File: src/rtl/imem_loader.sv
// rtl/imem_loader.sv - instruction-memory program loader with length header and XOR checksum
//
// Accepts a byte stream (len_hi, len_lo, 4*N payload bytes MSB first, checksum),
// writes each assembled big-endian word to consecutive word-aligned addresses and
// releases the core from reset only after a load completes with a good checksum.
//
// Ports:
//   clk, reset        rising-edge clock, synchronous active-high reset
//   start             begin a load (honoured in IDLE/DONE/ERROR only)
//   in_data/in_valid  stream byte and its valid; in_ready is the accept side
//   imem_we/addr/wdata one-cycle registered write per assembled word
//   cpu_reset         low only in DONE
//   busy/done/error   load progress and outcome
//   words_written     words written by the current or last load

module imem_loader #(
    parameter int ADDR_WIDTH = 8
) (
    input  logic                  clk,
    input  logic                  reset,
    input  logic                  start,
    input  logic [7:0]            in_data,
    input  logic                  in_valid,
    output logic                  in_ready,
    output logic                  imem_we,
    output logic [31:0]           imem_addr,
    output logic [31:0]           imem_wdata,
    output logic                  cpu_reset,
    output logic                  busy,
    output logic                  done,
    output logic                  error,
    output logic [ADDR_WIDTH:0]   words_written
);

    typedef enum logic [2:0] {
        S_IDLE,
        S_LEN_HI,
        S_LEN_LO,
        S_DATA,
        S_CHECK,
        S_DONE,
        S_ERROR
    } state_t;

    // Largest legal word count; a header above this cannot fit in memory.
    localparam logic [16:0] CAPACITY = 17'(2 ** ADDR_WIDTH);

    state_t                 state_q;
    logic [7:0]             len_hi_q;
    logic [15:0]            len_q;
    logic [23:0]            shift_q;
    logic [7:0]             acc_q;
    logic [1:0]             byte_idx_q;
    logic [ADDR_WIDTH-1:0]  word_idx_q;
    logic [ADDR_WIDTH:0]    words_written_q;
    logic                   imem_we_q;
    logic [31:0]            imem_addr_q;
    logic [31:0]            imem_wdata_q;
    logic                   cpu_reset_q;
    logic                   done_q;
    logic                   error_q;

    logic                   xfer;
    logic [15:0]            len_d;
    logic [31:0]            word_d;
    logic                   last_word_d;

    assign busy     = (state_q == S_LEN_HI) || (state_q == S_LEN_LO) ||
                      (state_q == S_DATA)   || (state_q == S_CHECK);
    assign in_ready = busy;
    assign xfer     = in_valid && in_ready;

    assign len_d       = {len_hi_q, in_data};
    assign word_d      = {shift_q, in_data};
    // True when the word being completed is the N-th one of the header count.
    assign last_word_d = (17'(words_written_q) + 17'd1) == {1'b0, len_q};

    always_ff @(posedge clk) begin
        if (reset) begin
            state_q         <= S_IDLE;
            len_hi_q        <= '0;
            len_q           <= '0;
            shift_q         <= '0;
            acc_q           <= '0;
            byte_idx_q      <= '0;
            word_idx_q      <= '0;
            words_written_q <= '0;
            imem_we_q       <= 1'b0;
            imem_addr_q     <= '0;
            imem_wdata_q    <= '0;
            cpu_reset_q     <= 1'b1;
            done_q          <= 1'b0;
            error_q         <= 1'b0;
        end else begin
            // Write strobe is a single-cycle pulse unless re-armed below.
            imem_we_q <= 1'b0;

            case (state_q)
                S_IDLE, S_DONE, S_ERROR: begin
                    if (start) begin
                        state_q         <= S_LEN_HI;
                        done_q          <= 1'b0;
                        error_q         <= 1'b0;
                        acc_q           <= '0;
                        byte_idx_q      <= '0;
                        word_idx_q      <= '0;
                        words_written_q <= '0;
                        cpu_reset_q     <= 1'b1;
                    end
                end

                S_LEN_HI: begin
                    if (xfer) begin
                        len_hi_q <= in_data;
                        state_q  <= S_LEN_LO;
                    end
                end

                S_LEN_LO: begin
                    if (xfer) begin
                        len_q <= len_d;
                        if ({1'b0, len_d} > CAPACITY) begin
                            state_q <= S_ERROR;
                            error_q <= 1'b1;
                        end else if (len_d == 16'd0) begin
                            state_q <= S_CHECK;
                        end else begin
                            state_q <= S_DATA;
                        end
                    end
                end

                S_DATA: begin
                    if (xfer) begin
                        shift_q    <= word_d[23:0];
                        acc_q      <= acc_q ^ in_data;
                        byte_idx_q <= byte_idx_q + 2'd1;
                        if (byte_idx_q == 2'd3) begin
                            imem_we_q       <= 1'b1;
                            imem_addr_q     <= {{(30 - ADDR_WIDTH){1'b0}}, word_idx_q, 2'b00};
                            imem_wdata_q    <= word_d;
                            word_idx_q      <= word_idx_q + 1'b1;
                            words_written_q <= words_written_q + 1'b1;
                            if (last_word_d) begin
                                state_q <= S_CHECK;
                            end
                        end
                    end
                end

                S_CHECK: begin
                    if (xfer) begin
                        if (in_data == acc_q) begin
                            state_q     <= S_DONE;
                            done_q      <= 1'b1;
                            cpu_reset_q <= 1'b0;
                        end else begin
                            state_q <= S_ERROR;
                            error_q <= 1'b1;
                        end
                    end
                end

                default: begin
                    state_q <= S_IDLE;
                end
            endcase
        end
    end

    assign imem_we       = imem_we_q;
    assign imem_addr     = imem_addr_q;
    assign imem_wdata    = imem_wdata_q;
    assign cpu_reset     = cpu_reset_q;
    assign done          = done_q;
    assign error         = error_q;
    assign words_written = words_written_q;

endmodule

File: config.mk
export PLATFORM = ihp-sg13g2
export DESIGN_NAME = imem_loader
export DESIGN_NICKNAME = d
export VERILOG_FILES = /design/src/rtl/imem_loader.sv
export SDC_FILE = /design/constraint.sdc
export NUM_CORES = 1
export LEC_CHECK = 0
export ABC_AREA = 1
export ABC_CLOCK_PERIOD_IN_PS = 1600
export BUFFER_PORTS_ARGS = -buffer_cell sg13g2_buf_2
export CORE_MARGIN = 17
export CORE_UTILIZATION = 57
export DETAILED_ROUTE_END_ITERATION = 10
export PLACE_DENSITY_LB_ADDON = 0.15
export SYNTH_ARGS = -nofsm -noshare
export SYNTH_HDL_FRONTEND = slang
export SYNTH_SLANG_ARGS = --single-unit
export TNS_END_PERCENT = 20
File: constraint.sdc
create_clock -name clk -period 1.6 [get_ports clk]
set_clock_uncertainty 0.1 [all_clocks]
set_input_delay 0.16 -clock clk [delete_from_list [all_inputs] [get_ports clk]]
set_output_delay 0.16 -clock clk [all_outputs]
set_load 0.02 [all_outputs]
# ---- Yosys cells after proc, flatten, opt, wreduce, memory -nomap -nowiden
# Index checks and enable logic that the tools add are counted.
dict set report word_totals {
  ramBits 0
  memories 0
  inputBits 12
  output_inout_bits 79
  romBits 0
  wordCells 99
  reg_bits 122
  latchBits 0
}
dict set report op_classes {
  bitwise 3
  magnitude_cmp 1
  n_addsub 4
  n_shift 0
  mux 38
  div_mod_pow 0
  multipliers 0
  n_reduce_logical 20
  eq_ne 19
}
# op count
set op_table {}
lappend op_table {{8-bit 2-to-1 mux} 4}
lappend op_table {{8-bit case mux with 2 select lines} 2}
lappend op_table {{3-bit 2-to-1 mux} 9}
lappend op_table {{9-bit 2-to-1 mux} 3}
lappend op_table {{9-bit case mux with 2 select lines} 1}
lappend op_table {{10-bit by 16-bit == test with 1-bit output} 1}
lappend op_table {{16-bit by 9-bit greater-than comparator with 1-bit output, second input constant} 1}
lappend op_table {{16-bit logical NOT} 1}
lappend op_table {{3-bit case mux with 5 select lines} 1}
lappend op_table {{2-bit inequality test, second input constant} 7}
lappend op_table {{1-bit 2-to-1 mux} 11}
lappend op_table {{9-bit by 1-bit adder with 10-bit output, second input constant} 1}
lappend op_table {{9-bit by 1-bit adder with 9-bit output, second input constant} 1}
lappend op_table {{3-bit == test, second input constant} 3}
lappend op_table {{8-bit by 1-bit adder with 8-bit output, second input constant} 1}
lappend op_table {{8-bit == test} 1}
lappend op_table {{4-bit AND reduction} 2}
lappend op_table {{8-bit XOR} 1}
lappend op_table {{7-bit AND reduction} 1}
lappend op_table {{3-bit by 2-bit == test with 1-bit output, second input constant} 2}
lappend op_table {{2-bit 2-to-1 mux} 3}
lappend op_table {{2-bit by 1-bit inequality test with 1-bit output, second input constant} 3}
lappend op_table {{2-bit AND reduction} 3}
lappend op_table {{3-bit AND reduction} 2}
lappend op_table {{other kinds (14)} 20}

# ---- Depth between registers and ports, before layout
# Gate-level depths: netlist of run 1.
dict set report depth {
  ltp_word 7
  ltp_mapped 16
  mapped_depth_nobuf 15
}

# ---- Least setup slack after synthesis of run 1
# No wires, ideal clock.
dict set report synth_path {
  path_kind {flip-flop to flip-flop}
  from {reg words_written_q[0], in the netlist words_written[0]}
  to {reg state_q[0]}
  stages_incl_launch_ff 16
  t_required_ps 1380
  arrival_ps 1273
  path_buffers 2
  setup_time_ps 120
  setup_slack_ps 108
  synth_period_minus_slack_ps 1492
  path_cell_list {dfrbpq_1 buf_8 nand3_1 buf_4 nor3_2 nand3_1 nand2b_2 nand2_1 nand2_1 nand2_1 nor2_2 nand3_1 nand2_2 nand2_2 nand2_1 nor2b_2}
}
dict set report synth_via {
  elab_chain_cells 4
}
# item line_no
set synth_rtl {}
lappend synth_rtl {{start, declared} 55} ;# logic [ADDR_WIDTH:0] words_written_q;
lappend synth_rtl {{start signal, assigned} 143} ;# words_written_q <= words_written_q + 1'b1;
lappend synth_rtl {{9-bit by 1-bit adder with 10-bit output} 76} ;# assign last_word_d = (17'(words_written_q) + 17'd1) == {1'b0, len_q};
lappend synth_rtl {{10-bit by 16-bit == test with 1-bit output} 76}
lappend synth_rtl {{2-bit inequality test (no source line)} -}
lappend synth_rtl {{7-bit AND reduction (no source line)} -}
lappend synth_rtl {{end signal, assigned} 80} ;# state_q <= S_IDLE;
lappend synth_rtl {{end signal, assigned} 101} ;# state_q <= S_LEN_HI;
lappend synth_rtl {{end signal, assigned} 115} ;# state_q <= S_LEN_LO;
lappend synth_rtl {{end, declared} 48} ;# state_t state_q;
# Every way passes these cells.
# A chain may end at the register's enable or synchronous reset.

# ---- Worst setup path after layout of run 1
dict set report layout_path {
  from {reg words_written_q[1], in the netlist words_written[1]}
  to {reg state_q[2]}
}
# Same word-level chain as after synthesis.

==> results of run 1 <==
[routing by layer]
layer / up-vias / routed length [um] / GRT usage (%)
Metal1: 2671 / - / -
Metal5: - / 31 / 0
Metal3: 156 / 8200 / 14.2
Metal4: 3 / 828 / 0.0789
Metal2: 2278 / 11400 / 26.3
[worst min-delay path by stage]
stage,endpoint,slack [ns],depth (start not counted)
finish,done,0.04,5
global route,done,0.05,5
CTS,done,0.02,5
detailed placement,word_idx_q[7],0.17,1
global placement,word_idx_q[7],0.16,1
floorplan,word_idx_q[7],0.15,1
[sequential cells by signal, summed over array words and instances, names as in the netlist]
register       cells
imem_addr          8
error              1
len_q             16
word_idx_q         8
done               1
cpu_reset          1
acc_q              8
byte_idx_q         2
shift_q           24
len_hi_q           8
imem_wdata        32
words_written      9
state_q            3
imem_we            1
[stage by stage]
stage | power, W | hold slack (ns)
after CTS | 0.00785 | 0.0162
after global routing | 0.00823 | 0.0486
after detailed placement | 0.00547 | 0.165
after global placement | 0.00543 | 0.158
final | 0.00789 | 0.0405
after floorplan | 0.00521 | 0.146
[power by group through the flow]
stage          Sequential (W)  Clock (W)  Combinational [W]
5_1_grt               0.00454    0.00257            0.00113
2_1_floorplan         0.00455          0           0.000659
6_report              0.00452    0.00237            0.00100
4_1_cts               0.00452    0.00239           0.000946
3_3_place_gp          0.00455          0           0.000882
3_5_place_dp          0.00456          0           0.000914
[cell type report]
type,count,share of cell area (%)
clock buffer,49,6.42
clock inverter,6,0.245
inverter,89,3.78
multi-input combinational,391,26.6
sequential,122,44.9
tie,146,7.95
timing repair buffer,148,10.1
[worst register-to-register path, stage by stage, from the launching register on]
cell	delay [ns]
dfrbpq_1	0.18
buf_1	0.07
nand3_1	0.07
buf_4	0.10
nor3_2	0.14
nand4_1	0.24
nand3_1	0.09
nand2_2	0.06
nor2_2	0.05
nand3_1	0.12
nand2_2	0.06
nand2_2	0.07
buf_2	0.09
a21oi_2	0.05
[cells by family after synthesis]
logic type,after synthesis
other,2
AND/OR/NAND/NOR,186
flip-flops,122
buffers and inverters,151
XOR/XNOR,15
AO/OA/AOI/OAI,190
[timing repair]
item                       CTS  global route
gates resized for setup      4            21
setup buffers                6             5
hold buffers                11             0
pin swaps                    4            12
setup endpoints to repair    6            65
hold endpoints to repair    42             0
[placed cells by master (no fill, tap or decap), types with 17 or more instances in the layout]
cell,n
nand3_1,29
tielo,24
buf_4,35
nand2_1,70
dfrbpq_1,120
buf_1,54
buf_2,80
nor2_1,38
tiehi,122
a21oi_1,87
o21ai_1,95
inv_1,90
buf_8,17
==> results.json, run 1 <==
{
  "run_status": "complete, but fails checks",
  "violations": "fanout limit, setup timing",
  "yosysMostFrequentCell": "dfrbpq_1",
  "first_iter_violations": 344,
  "seqCellArea_mm2": 0.00598,
  "slew_violations": 0,
  "yosysUniqueCellTypes": 31,
  "path_max_fanout": 4,
  "worstPathRequired_ns": 1.80,
  "synth_area_mm2": 0.0105,
  "max-cap-violations": 0,
  "fin_nets": 959,
  "clock_latency_ns": 0.43,
  "reg2reg_depth": 13,
  "portBuffers": 66,
  "synth-warning-count": 1,
  "reg2reg_slack_ns": -0.02,
  "synth.top_cells.by_area": "dfrbpq_1 (57%), o21ai_1 (8.2%), a21oi_1 (7.6%)",
  "fillCellCount": 828,
  "grt_pass1_wl_um": 32800,
  "p_switching_w": 0.00162,
  "crit_family": "simple AND/OR/NAND/NOR gates",
  "die_w_um": 170,
  "overflow": 0,
  "htreeDepth": 5,
  "pwr_density_cell_mw_per_mm2": 592,
  "ys_seq_area_share_pct": 56.8,
  "pwr-share-seq_pct": 57.3,
  "synth_area_leader_cell": "dfrbpq_1",
  "gp_congestion": 0.511,
  "fin_setup_tns_ns": -0.0325,
  "syn2layout_area_growth_pct": 26.6,
  "switching_share_pct": 20.5,
  "clock_power_share_pct": 30.0,
  "die_area_mm2": 0.0289,
  "start_kind": "register",
  "synth_comb_area_leader": "compound AO/OA/AOI/OAI gates",
  "num_rows": 35,
  "track_usage_pct": 9.78,
  "slew_headroom_pct": 88.9,
  "final_area_mm2": 0.0133,
  "worst-path-stages": 13,
  "synth-xor-area-share_pct": 2.07,
  "slowest_stage": "nand4_1",
  "die_h_um": 170,
  "max_freq_mhz": 617,
  "yosys-mux-area-fraction_pct": 0,
  "crit_chain": "buf_1 > nand3_1 > buf_4 > nor3_2 > nand4_1 > nand3_1 > nand2_2 > nor2_2 > nand3_1 > nand2_2 > nand2_2 > buf_2 > a21oi_2",
  "peakVddDrop_mv": 6.42,
  "critPathLaunch": "words_written[1]",
  "synthTopCellsByCount": "dfrbpq_1 (122), o21ai_1 (95), a21oi_1 (88)",
  "antenna_found_initial": 0,
  "wire_per_inst_um": 21.5,
  "io_pins": 91,
  "drive_gt1_share_pct": 17.4,
  "multiInputGateArea_mm2": 0.00355,
  "timing.rr.end": "state_q[2]",
  "instances_no_fill": 951,
  "cp-end-kind": "register",
  "critical_path_buf_inv_count": 3,
  "initial_core_util_pct": 58.8,
  "hold_violations": 0,
  "rsz0062_at_grt": "yes",
  "via_count": 5108,
  "synth_area_per_cell_um2": 15.8,
  "place_ws_ns": -0.0314,
  "syn_inst": 666,
  "worstHoldStart": "start",
  "synthSimpleGateAreaFrac_pct": 14.8,
  "clk_pin_slew_ns": 0.04,
  "core_area_mm2": 0.0179,
  "drv_fanout": 1,
  "post-route-util_pct": 74.4,
  "ant_nets": 0,
  "reg2reg_from": "words_written[1]",
  "synth_flop_cell": "dfrbpq_1",
  "finalCritPeriodShare_pct": 101,
  "intPower_w": 0.00627,
  "final.min_clock_period_ns": 1.62,
  "fin_ws_ns": -0.0213,
  "dp.cells": 874,
  "cts_tree": "done",
  "routed_wl_um": 20400,
  "leakagePower_nw": 356,
  "cts_buffers": 49,
  "ys_ff_latch": 122,
  "grt_max_degree": 17,
  "root_buffer": "buf_4",
  "dr.pass1.iters": 4,
  "pwr-share-comb_pct": 12.7,
  "synth_compound_area_share_pct": 16.5,
  "via_per_inst": 5.37,
  "grt_pass1_vias": 5161,
  "synth_top_area_share_pct": 56.8,
  "finalSetupViolCount": 2,
  "num_antenna_cells": 0,
  "path_class": "register to register",
  "hold_class": "input pin to register",
  "dpl.hpwl_um": 15300,
  "n_tap_cell": 0,
  "worstPathArrival_ns": 1.82,
  "max_stage_delay_ns": 0.23,
  "clock-sinks": 122,
  "clockBufferDepth": 3,
  "critical_path.endpoint": "state_q[2]",
  "route.detailed.drc": 0,
  "placed_cell_area_mm2": 0.0121,
  "tightest_slew_ns": 0.279
}
No activity file was read; power rests on OpenSTA's default activity.
==> run 2: changes to the inputs <==
Settings changed: ABC_CLOCK_PERIOD_IN_PS 1600 to 1550.
Clock period 1.6 ns to 1.55 ns, I/O delays scaled along.
==> results.json, run 2 (same netlist as run 1, synthesis figures left out) <==
{
  "run_status": "complete, but fails checks",
  "violations": "fanout limit, setup timing",
  "dr.pass1.iters": 5,
  "pwr_density_cell_mw_per_mm2": 606,
  "clockBufferDepth": 3,
  "final_cell_mix": "tiehi (122), dfrbpq_1 (117), o21ai_1 (95), inv_1 (89), a21oi_1 (88)",
  "clk_pin_slew_ns": 0.04,
  "metal2Wirelength_um": 11800,
  "root_buffer": "buf_4",
  "dpl.hpwl_um": 15000,
  "via_count": 5124,
  "path_class": "register to register",
  "hold_violations": 0,
  "core_area_mm2": 0.0179,
  "via_per_inst": 5.30,
  "gp_congestion": 0.506,
  "routed_wl_um": 20700,
  "htreeDepth": 5,
  "max_stage_delay_ns": 0.20,
  "fin_nets": 974,
  "tightest_slew_ns": 0.266,
  "reg2reg_slack_ns": -0.05,
  "finalSetupViolCount": 3,
  "place_ws_ns": -0.0567,
  "clock-sinks": 122,
  "dr_wl_metal3_um": 8240,
  "clock_latency_ns": 0.42,
  "rsz0062_at_grt": "yes",
  "syn2layout_area_growth_pct": 28.0,
  "n_tap_cell": 0,
  "fin_ws_ns": -0.0461,
  "finalCritPeriodShare_pct": 103,
  "num_rows": 35,
  "slew_violations": 0,
  "finalPower_w": 0.00817,
  "fin_setup_tns_ns": -0.0830,
  "cts_buffers": 49,
  "io_pins": 91,
  "grt_pass1_wl_um": 32800,
  "wire_per_inst_um": 21.4,
  "drv_fanout": 1,
  "first_iter_violations": 326,
  "peakVddDrop_mv": 8.44,
  "route.metal4.wl_um": 608,
  "mostFrequentLayoutCell": "tiehi",
  "antenna_found_initial": 0,
  "die_w_um": 170,
  "leakagePower_nw": 352,
  "ant_nets": 0,
  "worstPathRequired_ns": 1.75,
  "cts_tree": "done",
  "portBuffers": 66,
  "overflow": 0,
  "max_freq_mhz": 627,
  "grt_pass1_vias": 5043,
  "num_antenna_cells": 0,
  "hold_class": "input pin to register",
  "track_usage_pct": 9.70,
  "max-cap-violations": 0,
  "slew_headroom_pct": 89.4,
  "cp-end-kind": "register",
  "start_kind": "register",
  "die_h_um": 170,
  "cp_common_cell": "nand2_1",
  "worstPathArrival_ns": 1.80,
  "initial_core_util_pct": 58.8,
  "crit_chain": "nand3_1 > buf_4 > buf_1 > o21ai_1 > nand2_1 > nand2_1 > nand2_1 > nor2_1 > nand2_1 > nor2_1 > nand3_1 > nand2_2 > nand2_2 > nand2_2 > nor2b_2",
  "die_area_mm2": 0.0289,
  "largest_register_ffs": 32,
  "route.detailed.drc": 0,
  "slowest_stage": "dfrbpq_2",
  "final.min_clock_period_ns": 1.60,
  "path_max_fanout": 4,
  "grt_max_degree": 17,
  "drive_gt1_share_pct": 18.3
}
[run 2: cell count changes in the layout (fill, tap and decap cells not counted), moves of 2 or more]
| cell | change |
|---|---|
| buf_2 | +5 |
| dfrbpq_1 | -3 |
| buf_4 | +3 |
| inv_2 | +2 |
| dfrbpq_2 | +3 |
| buf_1 | +7 |
[run 2: worst max-delay path, delay by kind of cell, from the launching register on]
| kind | cells | cell delay (ns) |
|---|---|---|
| and+or+nand+nor | 12 | 0.84 |
| DFF | 1 | 0.20 |
| buffers and inverters | 2 | 0.18 |
| AOI/OAI and AO/OA | 1 | 0.15 |
[run 2: worst paths after layout]
kind | end | from | depth (start not counted)
worst max-delay path | state_q[0] | words_written[2] | 15
worst min register to register | word_idx_q[7] | word_idx_q[7] | 1
worst max register to register | state_q[0] | words_written[2] | 15
worst min-delay path | done | start | 5
[run 2: layout make-up]
type	count	area [um^2]
clock buffer	49	856
clock inverter	6	32.7
fill	799	4430
inverter	89	503
multi-input combinational	391	3550
sequential	122	5990
tie	146	1060
timing repair buffer	163	1490
[run 2: metal layers]
layer	track usage (%)	up-vias	share of wire, %
Metal1	-	2698	-
Metal4	0.0316	2	2.9
Metal3	13.9	130	40
Metal5	0	-	0.039
Metal2	26.3	2294	57
[run 2: metrics by stage]
| step | utilization [%] | instances | hold slack [ns] | area (um^2) |
|---|---|---|---|---|
| after floorplan | - | 810 | 0.146 | 11600 |
| after global placement | 67.7 | 877 | 0.158 | 12100 |
| after detailed placement | 67.7 | 877 | 0.168 | 12100 |
| after CTS | 74.2 | 952 | 0.0101 | 13300 |
| after global routing | 75.2 | 966 | 0.0337 | 13500 |
| final | 75.2 | 966 | 0.0245 | 13500 |
[run 2: where the power goes]
group	switching [W]	internal [W]	total [W]
clock network	0.000947	0.00154	0.00249
logic	0.000672	0.000354	0.00103
registers	0.0000818	0.00458	0.00466
[run 2: what timing repair did]
action	CTS	global route
pin swaps	7	11
resized for setup	8	23
hold buffers	11	0
setup buffers	9	16
endpoints found under the hold margin	45	0
setup endpoints to repair	5	55
==> run 3: changes to the inputs <==
Settings changed: CAP_MARGIN set to 20, CELL_PAD_IN_SITES_DETAIL_PLACEMENT set to 2, CELL_PAD_IN_SITES_GLOBAL_PLACEMENT set to 2, CORE_UTILIZATION 57 to 37, PLACE_DENSITY set to 0.82, PLACE_DENSITY_LB_ADDON 0.15 to unset.
==> results.json, run 3 (same netlist as run 1, synthesis figures left out) <==
{
  "run_status": "complete, but fails checks",
  "violations": "fanout limit, setup timing",
  "grt_max_degree": 17,
  "fillCellCount": 1789,
  "final.min_clock_period_ns": 1.67,
  "metal2Wirelength_um": 15600,
  "fin_nets": 962,
  "first_iter_violations": 267,
  "root_buffer": "buf_8",
  "drive_gt1_share_pct": 18.9,
  "die_w_um": 203,
  "initial_core_util_pct": 37.7,
  "hold_class": "input pin to register",
  "via_count": 5213,
  "instances_no_fill": 954,
  "num_antenna_cells": 0,
  "dp.cells": 883,
  "final_cell_mix": "tiehi (122), dfrbpq_1 (118), o21ai_1 (95), inv_1 (89), a21oi_1 (86)",
  "clock-sinks": 122,
  "max_freq_mhz": 597,
  "start_kind": "register",
  "worstPathArrival_ns": 1.82,
  "die_h_um": 203,
  "cts_buffers": 49,
  "dr_wl_metal3_um": 10600,
  "hold_slack_ns": 0.0286,
  "path_class": "register to register",
  "htreeDepth": 5,
  "ant_nets": 0,
  "grt_pass1_vias": 5840,
  "dpl.hpwl_um": 19000,
  "leakagePower_nw": 932,
  "tightest_slew_ns": 0.352,
  "place_ws_ns": -0.106,
  "rsz0062_at_grt": "yes",
  "clk_pin_slew_ns": 0.02,
  "clock_latency_ns": 0.37,
  "overflow": 0,
  "seqCellArea_mm2": 0.00598,
  "via_per_inst": 5.46,
  "portBuffers": 66,
  "finalCritPeriodShare_pct": 108,
  "n_tap_cell": 0,
  "io_pins": 91,
  "cp-end-kind": "register",
  "num_rows": 44,
  "cts_tree": "done",
  "pwr_density_cell_mw_per_mm2": 720,
  "die_area_mm2": 0.0411,
  "finalPower_w": 0.0101,
  "finalSetupViolCount": 3,
  "largest_register_ffs": 32,
  "multiInputGateArea_mm2": 0.00358,
  "track_usage_pct": 8.85,
  "max-cap-violations": 0,
  "peakVddDrop_mv": 32.3,
  "slew_headroom_pct": 86.0,
  "routed_wl_um": 26800,
  "wire_per_inst_um": 28.1,
  "grt_pass1_wl_um": 42000,
  "drv_fanout": 1,
  "antenna_found_initial": 0,
  "hold_violations": 0,
  "placed_cell_area_mm2": 0.0122,
  "worstPathRequired_ns": 1.69,
  "slew_violations": 0,
  "mostFrequentLayoutCell": "tiehi",
  "fin_ws_ns": -0.125,
  "gp_congestion": 0.522,
  "core_area_mm2": 0.0279,
  "route.detailed.drc": 0,
  "clockBufferDepth": 3,
  "dr.pass1.iters": 4,
  "path_max_fanout": 4,
  "route.metal4.wl_um": 617,
  "final_area_mm2": 0.0141,
  "syn2layout_area_growth_pct": 33.6
}
==> run 3: cell types whose count changed in the layout (fill, tap and decap cells not counted), moves of 5 or more <==
| cell | delta |
|---|---|
| nor2_1 | -8 |
| buf_8 | +19 |
| buf_2 | -6 |
| nor2_2 | +8 |
| buf_4 | -33 |
| buf_1 | -5 |
| buf_16 | +16 |
==> run 3: final cells by class <==
type | instances | area share [%]
sequential | 122 | 42.5
multi-input combinational | 391 | 25.5
clock buffer | 49 | 10.7
timing repair buffer | 151 | 9.93
tie | 146 | 7.53
inverter | 89 | 3.60
clock inverter | 6 | 0.232
==> run 3: metal layers <==
layer,global-route usage (%),share of wire [%]
Metal5,0,0.067
Metal3,12.7,40
Metal2,24.0,58
Metal4,0.0757,2.3
==> run 3: path summary, 6_finish.rpt <==
kind,start,slack [ns],cells past startpoint,endpoint
min,in_data[6],0.03,5,acc_q[6]
min reg2reg,word_idx_q[7],0.18,1,word_idx_q[7]
max reg2reg,words_written[0],-0.12,14,state_q[0]
max,words_written[0],-0.12,14,state_q[0]
==> run 3: worst max-delay path: stages (launching register included) <==
cell      delay (ns)
dfrbpq_2        0.22
buf_8           0.09
xnor2_1         0.18
xnor2_1         0.15
nand2_1         0.11
nor2_2          0.07
nand2_1         0.07
nor2_2          0.07
nand2_2         0.07
nor2_2          0.07
nand3_1         0.11
nand2_2         0.06
nand2_2         0.06
nand2_1         0.05
nor2b_2         0.09
==> run 3: where the power goes <==
group          switching (W)  internal [W]
Combinational       0.000763      0.000375
Clock                0.00125       0.00306
Sequential         0.0000906       0.00459
==> run 3: timing repair <==
action / 4_1_cts / 5_1_grt
hold buffers: 8 / 0
endpoints found under the setup margin: 25 / 63
gates resized for setup: 22 / 23
pin swaps: 9 / 11
setup buffers: 9 / 1
hold endpoints to repair: 21 / 0
==> run 3: through the flow <==
stage	utilization [%]	setup TNS [ns]
final	50.3	-0.319
after global routing	50.3	-0.828
after CTS	50.0	-0.0592
after detailed placement	43.6	-0.734
after global placement	43.6	-0.0415
after floorplan	-	0
